### src/rtl/v8_pulse_gen.sv
// v8_pulse_gen: synthetic detector-pulse source for the v8 shaping-filter chain.
// Each accepted start produces a linear rise to the requested amplitude over 2^RiseShift
// cycles, followed by an exponential decay (acc -= acc >> TauShift). The pulse rides on a
// programmable baseline. A start during the decay piles up on top of the residual tail.
//
// Ports:
//   clk_i            sample clock
//   reset_i          synchronous, active-high reset
//   start_i          one-cycle pulse request
//   amplitude_i      pulse height in ADC counts, sampled with start_i
//   baseline_i       pedestal added to every sample, sampled continuously
//   ready_o          start_i will be accepted (not rising)
//   busy_o           a pulse is rising or decaying
//   peak_strobe_o    high in the cycle output_data_o shows the peak sample
//   start_dropped_o  one-cycle flag for a start_i that arrived while rising
//   output_data_o    generated ADC sample
module v8_pulse_gen #(
    parameter int unsigned SizeAdcData = 14,
    parameter int unsigned FracBits    = 8,
    parameter int unsigned TauShift    = 4,  // legal 1..8
    parameter int unsigned RiseShift   = 2   // legal 0..FracBits
) (
    input  logic                   clk_i,
    input  logic                   reset_i,
    input  logic                   start_i,
    input  logic [SizeAdcData-1:0] amplitude_i,
    input  logic [SizeAdcData-1:0] baseline_i,
    output logic                   ready_o,
    output logic                   busy_o,
    output logic                   peak_strobe_o,
    output logic                   start_dropped_o,
    output logic [SizeAdcData-1:0] output_data_o
);

    localparam int unsigned AccW = SizeAdcData + FracBits + 1;
    localparam int unsigned CntW = RiseShift + 1;

    // Largest representable pulse: full-scale integer part, zero fraction.
    localparam logic [AccW-1:0] AccMax =
        (AccW'(1) << (SizeAdcData + FracBits)) - (AccW'(1) << FracBits);
    localparam logic [AccW-1:0] OneCount = AccW'(1) << FracBits;
    localparam logic [AccW-1:0] AdcMaxW  = (AccW'(1) << SizeAdcData) - AccW'(1);
    localparam logic [CntW-1:0] RiseLast = CntW'((32'd1 << RiseShift) - 32'd1);

    typedef enum logic [1:0] {
        StIdle,
        StRise,
        StDecay
    } state_e;

    state_e                 state_q, state_d;
    logic [AccW-1:0]        acc_q, acc_d;
    logic [AccW-1:0]        target_q, target_d;
    logic [AccW-1:0]        step_q, step_d;
    logic [CntW-1:0]        cnt_q, cnt_d;
    logic                   pend_q, pend_d;
    logic                   peak_q;
    logic                   dropped_q;
    logic [SizeAdcData-1:0] out_q, out_d;

    logic [AccW-1:0] amp_ext;
    logic [AccW-1:0] sum_start;
    logic [AccW-1:0] sum_step;
    logic [AccW-1:0] decay_next;
    logic [AccW-1:0] out_sum;
    logic            accept;

    assign amp_ext    = AccW'(amplitude_i) << FracBits;
    // Operands stay below 2^(AccW-1), so these sums cannot wrap before saturation.
    assign sum_start  = acc_q + amp_ext;
    assign sum_step   = acc_q + step_q;
    assign decay_next = acc_q - (acc_q >> TauShift);
    assign accept     = start_i && (state_q != StRise);

    always_comb begin
        state_d  = state_q;
        acc_d    = acc_q;
        target_d = target_q;
        step_d   = step_q;
        cnt_d    = cnt_q;
        pend_d   = 1'b0;

        if (accept) begin
            // Any decay update due this cycle is skipped; the rise starts from acc_q.
            target_d = (sum_start > AccMax) ? AccMax : sum_start;
            step_d   = amp_ext >> RiseShift;
            cnt_d    = '0;
            state_d  = StRise;
        end else begin
            unique case (state_q)
                StRise: begin
                    if (cnt_q == RiseLast) begin
                        // Land exactly on target to drop the step truncation error.
                        acc_d   = target_q;
                        state_d = StDecay;
                        pend_d  = 1'b1;
                    end else begin
                        acc_d = (sum_step > AccMax) ? AccMax : sum_step;
                        cnt_d = cnt_q + CntW'(1);
                    end
                end
                StDecay: begin
                    if (decay_next < OneCount) begin
                        acc_d   = '0;
                        state_d = StIdle;
                    end else begin
                        acc_d = decay_next;
                    end
                end
                default: ;
            endcase
        end
    end

    // Output sample uses the current accumulator, so it lags acc by one cycle.
    always_comb begin
        out_sum = AccW'(baseline_i) + (acc_q >> FracBits);
        out_d   = (out_sum > AdcMaxW) ? {SizeAdcData{1'b1}} : out_sum[SizeAdcData-1:0];
    end

    always_ff @(posedge clk_i) begin
        if (reset_i) begin
            state_q   <= StIdle;
            acc_q     <= '0;
            target_q  <= '0;
            step_q    <= '0;
            cnt_q     <= '0;
            pend_q    <= 1'b0;
            peak_q    <= 1'b0;
            dropped_q <= 1'b0;
            out_q     <= '0;
        end else begin
            state_q   <= state_d;
            acc_q     <= acc_d;
            target_q  <= target_d;
            step_q    <= step_d;
            cnt_q     <= cnt_d;
            // pend marks the last rise edge; the strobe follows one edge later so it
            // lines up with the peak sample on output_data_o.
            pend_q    <= pend_d;
            peak_q    <= pend_q;
            dropped_q <= start_i && (state_q == StRise);
            out_q     <= out_d;
        end
    end

    assign ready_o         = (state_q != StRise);
    assign busy_o          = (state_q != StIdle);
    assign peak_strobe_o   = peak_q;
    assign start_dropped_o = dropped_q;
    assign output_data_o   = out_q;

endmodule
### config.mk
export PLATFORM = asap7
export DESIGN_NAME = v8_pulse_gen
export DESIGN_NICKNAME = d
export VERILOG_FILES = /design/src/rtl/v8_pulse_gen.sv
export SDC_FILE = /design/constraint.sdc
export NUM_CORES = 1
export LEC_CHECK = 0
export ABC_AREA = 1
export BUFFER_PORTS_ARGS = -buffer_cell BUFx3_ASAP7_75t_R
export CAP_MARGIN = 20
export CORE_MARGIN = 1
export CORE_UTILIZATION = 47
export CORNER = TC
export DETAILED_ROUTE_END_ITERATION = 6
export PLACE_DENSITY = 0.69
export SLEW_MARGIN = 20
export SYNTH_ARGS = -nofsm -noshare
export SYNTH_HDL_FRONTEND = slang
export SYNTH_SLANG_ARGS = --single-unit
### constraint.sdc
# times in ps, capacitances in fF
create_clock -name clk_i -period 1370 [get_ports clk_i]
set_clock_uncertainty 20 [all_clocks]
set_input_delay 205.5 -clock clk_i [delete_from_list [all_inputs] [get_ports clk_i]]
set_output_delay 205.5 -clock clk_i [all_outputs]
set_load 10 [all_outputs]
==> qor.log, run 1 <==
INFO  global_routing pin_count_of_the_biggest_net_entering_global_routing=57
INFO  sta            maxSlewViolCount=0
INFO  logic_synthesis synthDistinctLibCells=42
INFO  sta            number_of_setup_violations_in_the_final_report=0
INFO  detailed_routing first_iter_violations=100
INFO  detailed_routing final_antenna_net_count=0
INFO  die            start_util=0.479
INFO  layout         nFillCells=1405
INFO  power          power.static_leakage=111nW
INFO  power          p_per_area=2000nW/µm²
INFO  power          p_int=0.150mW
INFO  detailed_routing route.detailed.drc=0
INFO  layout         diodes=0
INFO  detailed_routing firstDrtPassIters=3
INFO  detailed_routing dr_total_vias=8686
INFO  detailed_routing post_drt_wl_per_cell=2.00µm
INFO  place          routabilityCongestion=0.593
INFO  layout         final_net_count=1176
INFO  sta            setup_ws=754ps
INFO  hold_path      worst_hold_path_type=reg2reg
INFO  place          port_buffer_cells=48
INFO  logic_synthesis synth-async-reset-ratio=0
INFO  layout         share_of_cells_above_drive_strength_1=0.246
INFO  worst_setup_path critPathKind=reg2reg
INFO  clock_tree     clock-sinks=81
INFO  logic_synthesis yosys_warnings=1
INFO  power          vdd_drop_max=1320µV
INFO  sta            tightestPinTransition=242ps
INFO  worst_setup_path r2r_cells=14
INFO  clock_tree     clockRootBuffer=BUFx4
INFO  sta            timing.final.hold_violations=0
INFO  worst_setup_path critPathMaxFanout=11
INFO  die            design.core.area=266µm²
INFO  worst_setup_path crit_path_arrival_time=662ps
INFO  logic_synthesis synth_fp_nets=1161
INFO  logic_synthesis synthesis.area_per_instance=0.113µm²
INFO  sta            max_clock_freq=1620MHz
INFO  clock_tree     clkSlewWorstSetupHoldPaths=31ps
INFO  power          p_switching=0.115mW
INFO  flow_run       drv.max_cap_violation_count=0
INFO  die            x_dimension_of_the_die=18.5µm
INFO  power          sequentialPowerShare=0.321
INFO  global_routing grt_first_pass_wirelength=4030µm
INFO  worst_setup_path cp-start-kind=register
INFO  detailed_routing drt-vias-per-instance=6.88
INFO  power          pwr-share-comb=0.481
INFO  logic_synthesis seq_area_frac_synth=0.185
INFO  clock_tree     clkLatencyLatePin=70ps
INFO  clock_tree     htreeDepth=3
INFO  worst_setup_path crit_required=1416ps
INFO  clock_tree     maximum_clock_path_buffer_count=2
INFO  power          p_sw_frac=0.433
INFO  sta            final.period_utilization=0.450
INFO  detailed_routing wirelength_m2=1100µm
INFO  logic_synthesis synth.ff_latch_count=81
INFO  sta            max_slew_margin=0.244
INFO  layout         multi_input_area=90.1µm²
INFO  logic_synthesis ys_dominant_reg_cell=DFFHQNx1
INFO  clock_tree     cts-hold-fix-buffers=0
INFO  layout         register_area=23.6µm²
INFO  layout         area.growth.synth_to_final=4.52%
INFO  clock_tree     post_cts_resized=0
INFO  layout         final_core_util=0.501
INFO  power          clock_power_share=0.198
INFO  clock_tree     tritoncts=built
INFO  detailed_routing routed.top_layer=M5
INFO  sta            setup_repair_after_global_routing_missed_its_margin=false
INFO  sta            timing.setup.tns=0ps
INFO  clock_tree     cts_buffers=9
INFO  hold_path      min_delay_path_depth=1
INFO  clock_tree     cts_post_setup_buffers_inserted=0
INFO  detailed_routing m3_layer_wire_length_in_the_routed_design=1230µm
INFO  global_routing globalRouteOverflowTotal=0
INFO  worst_setup_path cp-end-kind=register
INFO  global_routing number_of_global_route_vias_before_repair=8090
INFO  sta            period_minus_slack=616ps
INFO  place          pre_cts_slack=701ps
INFO  die            row_count=60
INFO  die            die-area=341µm²
INFO  logic_synthesis synth_cells=1123
INFO  die            die-height=18.5µm
INFO  global_routing track_usage=0.0920
INFO  place          dpl.hpwl=2100µm
INFO  logic_synthesis mappedNetlistArea=127µm²
INFO  detailed_routing wl=2530µm
INFO  die            io_pins=49
INFO  status         run_status=finished, final reports clean
INFO  detailed_routing m4WireLength=155µm
## layer usage
layer,GRT usage,vias up
M7,0,-
M6,0,0
M5,0.0173,0
M4,0.0153,34
M3,0.184,344
M2,0.230,4732
M1,-,3576
## final timing paths
path,startpoint,to,slack (ps)
hold reg to reg,pend_q,peak_strobe_o,29
setup / recovery,acc_q[9],target_q[11],754
setup reg to reg,acc_q[9],target_q[11],754
hold / removal,pend_q,peak_strobe_o,29
## worst max-delay path: stages, from the launching register on
cell and delay (ps):
DFFHQNx1 103, INVx1 60, NOR2x1 27, AO21x1 26, OA22x2 27, FAx1 32
INVx1 24, FAx1 32, AND5x1 53, OR2x2 25, AO21x1 20, XNOR2x2 41
NAND3x2 41, AND2x2 57, AOI21x1 16
## metrics by stage
step	hold WS, ps	power [mW]	cells	cell area (µm²)
after floorplan	28.9	0.202	1123	127
after global placement	31.6	0.215	1247	131
after detailed placement	29.9	0.216	1247	131
after CTS	29.9	0.266	1263	133
after global routing	31.9	0.275	1263	133
final	29.2	0.266	1263	133
## final cells by class
cell class	count	share of cell area
inverter	202	0.0692
clock inverter	6	0.00811
timing repair buffer	49	0.0322
tap	120	0.0263
multi-input combinational	795	0.677
clock buffer	10	0.0102
sequential	81	0.177
## layout by cell type (no fill, tap or decap), drive strengths merged, types with 2 or more instances in the layout
cell type / instances
AND2: 46
AND3: 12
AND5: 2
AO21: 64
AO22: 14
AOI21: 125
AOI211: 2
AOI22: 4
AOI221: 4
BUF: 59
CKINVDC: 2
DFFHQN: 81
FA: 7
INV: 206
NAND2: 103
NAND3: 30
NOR2: 143
NOR3: 9
OA21: 21
OA211: 4
OAI21: 80
OAI22: 4
OR2: 7
OR3: 15
OR4: 2
XNOR2: 33
XOR2: 61
## cell usage after synthesis, types with 2 or more instances
cell | instances | area, µm²
INVx1 | 184 | 8.05
NOR2x1 | 128 | 11.2
AOI21x1 | 125 | 14.6
NAND2x1 | 95 | 8.31
DFFHQNx1 | 81 | 23.6
OAI21x1 | 80 | 9.33
AO21x1 | 64 | 5.60
XOR2x2 | 61 | 9.78
AND2x2 | 45 | 3.94
XNOR2x2 | 32 | 5.13
NAND3x1 | 28 | 4.49
BUFx2 | 22 | 1.60
OA21x2 | 21 | 2.14
NOR2x2 | 15 | 2.19
OR3x1 | 15 | 1.31
AO22x1 | 14 | 1.84
AND3x1 | 12 | 1.05
INVx2 | 12 | 0.700
NOR3x1 | 9 | 1.44
BUFx3 | 8 | 0.700
NAND2x2 | 8 | 1.17
BUFx6f | 7 | 1.02
FAx1 | 7 | 1.43
OR2x2 | 7 | 0.612
BUFx4f | 6 | 0.700
AOI221x1 | 4 | 0.816
AOI22x1 | 4 | 0.583
INVx3 | 4 | 0.292
OA211x2 | 4 | 0.467
OAI22x1 | 4 | 0.583
AND5x1 | 2 | 0.233
AOI211x1 | 2 | 0.350
INVx4 | 2 | 0.175
NAND3x2 | 2 | 0.583
OR4x1 | 2 | 0.204
## power by group through the flow
stage | clock network, mW | logic [mW] | registers, mW
after floorplan | 0 | 0.119 | 0.0828
after global placement | 0 | 0.127 | 0.0881
after detailed placement | 0 | 0.127 | 0.0882
after CTS | 0.0531 | 0.128 | 0.0852
after global routing | 0.0552 | 0.134 | 0.0856
final | 0.0527 | 0.128 | 0.0852
## state kept, by name, indices dropped and copies added (netlist names)
register / flops
state_q: 2
peak_strobe_o: 1
cnt_q: 3
acc_q: 23
step_q: 14
output_data_o: 14
start_dropped_o: 1
pend_q: 1
target_q: 22
## cells by family (layout without fill, tap and decap cells)
| logic type | after synthesis | in the layout | synth area share |
|---|---|---|---|
| simple gates | 370 | 370 | 0.290 |
| compound gates | 323 | 323 | 0.286 |
| buf+inv | 247 | 267 | 0.107 |
| xor+xnor | 94 | 94 | 0.118 |
| flops | 81 | 81 | 0.185 |
| fa+ha+maj | 8 | 8 | 0.0122 |
No activity file was read; power rests on OpenSTA's default activity.
==> inputs of run 2 (changes only) <==
--- a/config.mk
+++ b/config.mk
@@ -12,7 +12,7 @@
 export CORE_UTILIZATION = 47
 export CORNER = TC
 export DETAILED_ROUTE_END_ITERATION = 6
-export PLACE_DENSITY = 0.69
+export PLACE_DENSITY = 0.71
 export SLEW_MARGIN = 20
 export SYNTH_ARGS = -nofsm -noshare
 export SYNTH_HDL_FRONTEND = slang
==> constraint.sdc (replaced) <==
# times in ps, capacitances in fF
create_clock -name clk_i -period 500 [get_ports clk_i]
set_clock_uncertainty 20 [all_clocks]
set_input_delay 75 -clock clk_i [delete_from_list [all_inputs] [get_ports clk_i]]
set_output_delay 75 -clock clk_i [all_outputs]
set_load 10 [all_outputs]
==> qor.log, run 2 (same netlist as run 1, synthesis figures left out) <==
INFO  power          pwr-share-comb=0.503
INFO  clock_tree     clkSlewWorstSetupHoldPaths=30ps
INFO  worst_setup_path crit_path_arrival_time=522ps
INFO  worst_setup_path biggest_cell_delay_along_the_critical_path=74ps
INFO  power          sequentialPowerShare=0.301
INFO  global_routing grt_first_pass_wirelength=4130µm
INFO  detailed_routing m4WireLength=223µm
INFO  status         run_status=finished, final reports clean
INFO  power          total_power=0.741mW
INFO  layout         largest_register_ffs=23
INFO  worst_setup_path regToRegEndpoint=acc_q[5]
INFO  global_routing pin_count_of_the_biggest_net_entering_global_routing=37
INFO  detailed_routing drt-vias-per-instance=6.83
INFO  power          p_switching=0.312mW
INFO  worst_setup_path critical_path.startpoint=acc_q[9]
INFO  worst_setup_path r2r-start=acc_q[9]
INFO  worst_setup_path r2r_cells=15
INFO  detailed_routing wirelength_m2=1050µm
INFO  detailed_routing first_iter_violations=115
INFO  flow_run       drv.max_cap_violation_count=0
INFO  detailed_routing route.detailed.drc=0
INFO  worst_setup_path critPathKind=reg2reg
INFO  detailed_routing m3_layer_wire_length_in_the_routed_design=1260µm
INFO  die            io_pins=49
INFO  die            row_count=60
INFO  detailed_routing final_antenna_net_count=0
INFO  power          clock_power_share=0.197
INFO  clock_tree     maximum_clock_path_buffer_count=2
INFO  layout         diodes=0
INFO  clock_tree     tritoncts=built
INFO  clock_tree     cts_buffers=9
INFO  clock_tree     clock-sinks=81
INFO  sta            timing.final.hold_violations=0
INFO  layout         largestRegisters=acc_q x23, target_q x22
INFO  worst_setup_path critPathMaxFanout=9
INFO  layout         area.growth.synth_to_final=8.20%
INFO  die            start_util=0.479
INFO  worst_setup_path cp-end-kind=register
INFO  place          port_buffer_cells=48
INFO  detailed_routing wl=2570µm
INFO  global_routing track_usage=0.0936
INFO  layout         final_net_count=1225
INFO  sta            max_slew_margin=0.363
INFO  sta            max_clock_freq=2050MHz
INFO  clock_tree     clockRootBuffer=BUFx4
INFO  power          p_per_area=5380nW/µm²
INFO  place          routabilityCongestion=0.586
INFO  hold_path      worst_hold_path_type=in2reg
INFO  clock_tree     clkLatencyLatePin=69ps
INFO  power          p_sw_frac=0.421
INFO  sta            setup_ws=12.5ps
INFO  worst_setup_path worst-r2r-setup-slack=12ps
INFO  detailed_routing dr_total_vias=8966
INFO  place          pre_cts_slack=2.48ps
INFO  power          p_int=0.429mW
INFO  worst_setup_path crit_path_cell_trace=BUFx4f, XOR2x2, AND2x4, NAND2x1, OAI21x1, AOI21x1, XOR2x2, NOR2x1, NAND2x1, INVx4, NAND2x2, NAND2x2, AOI21x1, OAI21x1, NOR2x2
INFO  sta            tightestPinTransition=204ps
INFO  place          dpl.hpwl=2160µm
INFO  die            x_dimension_of_the_die=18.5µm
INFO  global_routing number_of_global_route_vias_before_repair=8324
INFO  layout         final_core_util=0.518
INFO  die            die-area=341µm²
INFO  detailed_routing post_drt_wl_per_cell=1.96µm
INFO  sta            setup_repair_after_global_routing_missed_its_margin=true
INFO  worst_setup_path cp_slowest_cell=DFFHQNx1
INFO  worst_setup_path cp-start-kind=register
INFO  sta            period_minus_slack=488ps
INFO  worst_setup_path crit_required=535ps
INFO  power          vdd_drop_max=2560µV
INFO  sta            final.period_utilization=0.975
INFO  power          power.static_leakage=120nW
INFO  layout         mostFrequentLayoutCells=INVx1 (182), NOR2x1 (126), AOI21x1 (125)
INFO  die            die-height=18.5µm
INFO  layout         regMostFlops=acc_q
INFO  sta            number_of_setup_violations_in_the_final_report=0
INFO  die            design.core.area=266µm²
INFO  layout         share_of_cells_above_drive_strength_1=0.281
INFO  worst_setup_path setup.worst_path.end=acc_q[5]
INFO  sta            maxSlewViolCount=0
INFO  global_routing globalRouteOverflowTotal=0
INFO  layout         mostFrequentLayoutCell=INVx1
INFO  clock_tree     htreeDepth=3
INFO  detailed_routing firstDrtPassIters=3
-- run 2: cell types whose count changed in the layout (fill, tap and decap cells not counted), moves of 2 or more --
cell	delta
BUFx3	+37
NOR2x1	-2
INVx5	+2
AND2x4	+2
AND2x2	-2
INVx3	-2
NOR2x2	+2
BUFx2	+8
INVx1	-2
BUFx6f	+5
-- run 2: worst max-delay path: cells and delay by family (launching register included) --
kind,cells,cell delay [ps]
flip-flops,1,74
buffers and inverters,2,51
AO/OA/AOI/OAI,4,108
AND/OR/NAND/NOR,7,129
XOR/XNOR,2,88
-- run 2: worst min-delay path by stage --
stage	startpoint	endpoint	slack [ps]	cells past startpoint
floorplan	pend_q	peak_strobe_o	29	1
global placement	pend_q	peak_strobe_o	30	1
detailed placement	pend_q	peak_strobe_o	30	1
CTS	amplitude_i[5]	step_q[11]	2	2
global route	amplitude_i[7]	step_q[13]	0.02	2
finish	amplitude_i[12]	step_q[18]	5	2
-- run 2: power by group through the flow --
stage | Combinational, mW | Clock (mW) | Sequential, mW
floorplan | 0.327 | 0 | 0.227
global placement | 0.368 | 0 | 0.231
detailed placement | 0.369 | 0 | 0.231
CTS | 0.371 | 0.147 | 0.223
global route | 0.390 | 0.153 | 0.224
finish | 0.372 | 0.146 | 0.223
-- run 2: layout make-up --
| class | instances | area, µm² |
|---|---|---|
| fill | 1409 | 128 |
| multi-input combinational | 795 | 90.3 |
| sequential | 81 | 23.6 |
| inverter | 202 | 9.30 |
| timing repair buffer | 98 | 8.81 |
| tap | 120 | 3.50 |
| clock buffer | 13 | 1.71 |
| clock inverter | 3 | 0.554 |
-- run 2: what timing repair did --
action | 4_1_cts | 5_1_grt
hold endpoints to repair | 0 | 6
gates resized for setup | 0 | 4
hold buffers | 0 | 6
endpoints found under the setup margin | 0 | 36
setup buffers | 0 | 3
-- run 2: through the flow --
stage	TNS (ps)	hold slack (ps)	cell area, µm²	cells
global route	-2.19	0.0167	138	1312
CTS	0	1.93	137	1303
floorplan	-63.5	28.9	128	1123
detailed placement	0	29.7	135	1287
finish	0	4.57	138	1312
global placement	0	29.6	135	1287
-- run 2: metal layers --
metal	up-vias	track usage	part of all wire
M2	4891	0.231	0.41
M1	3674	-	-
M7	-	0	0
M6	0	0	0
M5	0	0.0161	0.016
M3	361	0.188	0.49
M4	40	0.0184	0.087
==> inputs of run 3 (changes only) <==
--- a/config.mk
+++ b/config.mk
@@ -13,6 +13,7 @@
 export CORNER = TC
 export DETAILED_ROUTE_END_ITERATION = 6
 export PLACE_DENSITY = 0.71
+export REMOVE_ABC_BUFFERS = 1
 export SLEW_MARGIN = 20
 export SYNTH_ARGS = -nofsm -noshare
 export SYNTH_HDL_FRONTEND = slang
==> qor.log, run 3 (same netlist as run 1, synthesis figures left out) <==
INFO  worst_setup_path crit_path_cell_trace=INVx2, NOR2x1, AO21x1, OA22x2, FAx1, BUFx3, AO21x1, AOI21x1, OR3x1, AOI21x1, AOI21x1, XOR2x2, NOR2x1, NAND3x2, BUFx6f, NAND3x1, AOI21x1
INFO  clock_tree     htreeDepth=3
INFO  detailed_routing first_iter_violations=132
INFO  sta            final.period_utilization=0.967
INFO  worst_setup_path cp-start-kind=register
INFO  power          vdd_drop_max=2980µV
INFO  worst_setup_path regToRegEndpoint=target_q[1]
INFO  sta            timing.final.hold_violations=0
INFO  die            row_count=60
INFO  power          pwr-share-comb=0.490
INFO  hold_path      worst_hold_path_type=in2reg
INFO  die            design.core.area=266µm²
INFO  power          p_switching=0.307mW
INFO  detailed_routing drt-vias-per-instance=6.75
INFO  worst_setup_path r2r_cells=17
INFO  place          routabilityCongestion=0.595
INFO  hold_path      min_delay_path_depth=2
INFO  global_routing number_of_global_route_vias_before_repair=8355
INFO  worst_setup_path r2r-start=acc_q[9]
INFO  worst_setup_path biggest_cell_delay_along_the_critical_path=60ps
INFO  clock_tree     clkLatencyLatePin=66ps
INFO  place          dpl.hpwl=2130µm
INFO  detailed_routing final_antenna_net_count=0
INFO  place          port_buffer_cells=48
INFO  sta            number_of_setup_violations_in_the_final_report=0
INFO  clock_tree     clkSlewWorstSetupHoldPaths=26ps
INFO  layout         final_core_util=0.516
INFO  layout         finish.instance_area=137µm²
INFO  sta            setup_repair_after_global_routing_missed_its_margin=true
INFO  place          numPlacedInstances=1290
INFO  power          p_int=0.454mW
INFO  global_routing track_usage=0.0916
INFO  detailed_routing firstDrtPassIters=3
INFO  worst_setup_path critPathKind=reg2reg
INFO  worst_setup_path crit_required=531ps
INFO  detailed_routing post_drt_wl_per_cell=1.92µm
INFO  sta            period_minus_slack=484ps
INFO  worst_setup_path crit_path_arrival_time=514ps
INFO  clock_tree     clock-sinks=81
INFO  place          pre_cts_slack=2.87ps
INFO  hold_path      min_to=step_q[11]
INFO  worst_setup_path critPathMaxFanout=8
INFO  global_routing grt_first_pass_wirelength=4050µm
INFO  hold_path      hold_path.startpoint=amplitude_i[5]
INFO  sta            tightestPinTransition=204ps
INFO  sta            maxSlewViolCount=0
INFO  status         run_status=finished, final reports clean
INFO  die            io_pins=49
INFO  layout         mostFrequentLayoutCell=INVx1
INFO  power          clock_power_share=0.221
INFO  layout         mostFrequentLayoutCells=INVx1 (182), NOR2x1 (128), AOI21x1 (125)
INFO  power          p_per_area=5540nW/µm²
INFO  clock_tree     cts_buffers=9
INFO  layout         largest_register_ffs=23
INFO  place          post_dp_cell_area=135µm²
INFO  die            x_dimension_of_the_die=18.5µm
INFO  layout         area.growth.synth_to_final=7.79%
INFO  power          sequentialPowerShare=0.290
INFO  clock_tree     clockRootBuffer=BUFx4
INFO  worst_setup_path worst-r2r-setup-slack=16ps
INFO  detailed_routing dr_total_vias=8826
INFO  power          power.static_leakage=119nW
INFO  layout         largestRegisters=acc_q x23, target_q x22
INFO  layout         share_of_cells_above_drive_strength_1=0.276
INFO  detailed_routing route.detailed.drc=0
INFO  die            die-area=341µm²
INFO  sta            max_clock_freq=2070MHz
INFO  layout         nFillCells=1446
INFO  sta            max_slew_margin=0.363
INFO  layout         final_net_count=1220
INFO  layout         final-instance-count-excl-fill=1307
INFO  worst_setup_path cp_slowest_cell=DFFHQNx1
INFO  detailed_routing wl=2510µm
INFO  clock_tree     maximum_clock_path_buffer_count=2
INFO  global_routing globalRouteOverflowTotal=0
INFO  die            start_util=0.479
INFO  global_routing pin_count_of_the_biggest_net_entering_global_routing=41
INFO  worst_setup_path cp-end-kind=register
INFO  sta            setup_ws=16.4ps
INFO  worst_setup_path timing.critical_path.mode_cell=AOI21x1
INFO  flow_run       drv.max_cap_violation_count=0
INFO  power          p_sw_frac=0.403
INFO  layout         regMostFlops=acc_q
INFO  clock_tree     cts-hold-fix-buffers=0
INFO  clock_tree     tritoncts=built
INFO  layout         diodes=0
INFO  die            die-height=18.5µm
==> run 3: area by class of cell <==
class / instances / area (µm²) / area share
timing repair buffer: 93 / 8.37 / 0.0610
tap: 120 / 3.50 / 0.0255
inverter: 202 / 9.24 / 0.0673
multi-input combinational: 795 / 90.1 / 0.656
clock buffer: 15 / 2.39 / 0.0174
sequential: 81 / 23.6 / 0.172
clock inverter: 1 / 0.0729 / 0.000531
==> run 3: worst max-delay path by stage <==
stage / from / to / slack (ps) / depth (start not counted)
after CTS: acc_q[9] / target_q[1] / 9 / 15
after detailed placement: amplitude_i[1] / target_q[10] / 3 / 15
after floorplan: acc_q[9] / target_q[10] / -57 / 14
final: acc_q[9] / target_q[1] / 16 / 17
after global placement: amplitude_i[1] / target_q[9] / 9 / 15
after global routing: acc_q[9] / target_q[1] / -0.8 / 17
==> run 3: timing repair <==
item | CTS | global route
setup buffers | 0 | 1
resized for setup | 0 | 3
setup endpoints to repair | 0 | 24
==> run 3: per-layer routing <==
layer	wire length [µm]	track usage
M5	43	0.0170
M7	0	0
M2	1030	0.225
M6	0	0
M4	203	0.0145
M3	1230	0.188
==> run 3: per-stage QoR <==
stage / TNS (ps) / hold WS [ps] / total power [mW]
after global placement: 0 / 29.2 / 0.598
after global routing: -0.829 / 0.703 / 0.788
final: 0 / 5.12 / 0.761
after CTS: 0 / 2.72 / 0.763
after floorplan: -1182 / 27.7 / 0.540
after detailed placement: 0 / 29.7 / 0.600
==> run 3: worst max-delay path: cells and delay by family, from the launching register on <==
kind / cells / cell delay (ps)
xor+xnor: 1 / 39
buf+inv: 3 / 73
fa+ha+maj: 1 / 29
flops: 1 / 60
compound gates: 7 / 134
simple gates: 5 / 107
==> run 3: power groups by stage <==
stage	clock (mW)	combinational (mW)	sequential, mW
after detailed placement	0	0.372	0.228
after global routing	0.176	0.391	0.221
after global placement	0	0.370	0.228
after floorplan	0	0.304	0.236
final	0.168	0.373	0.220
after CTS	0.170	0.373	0.220
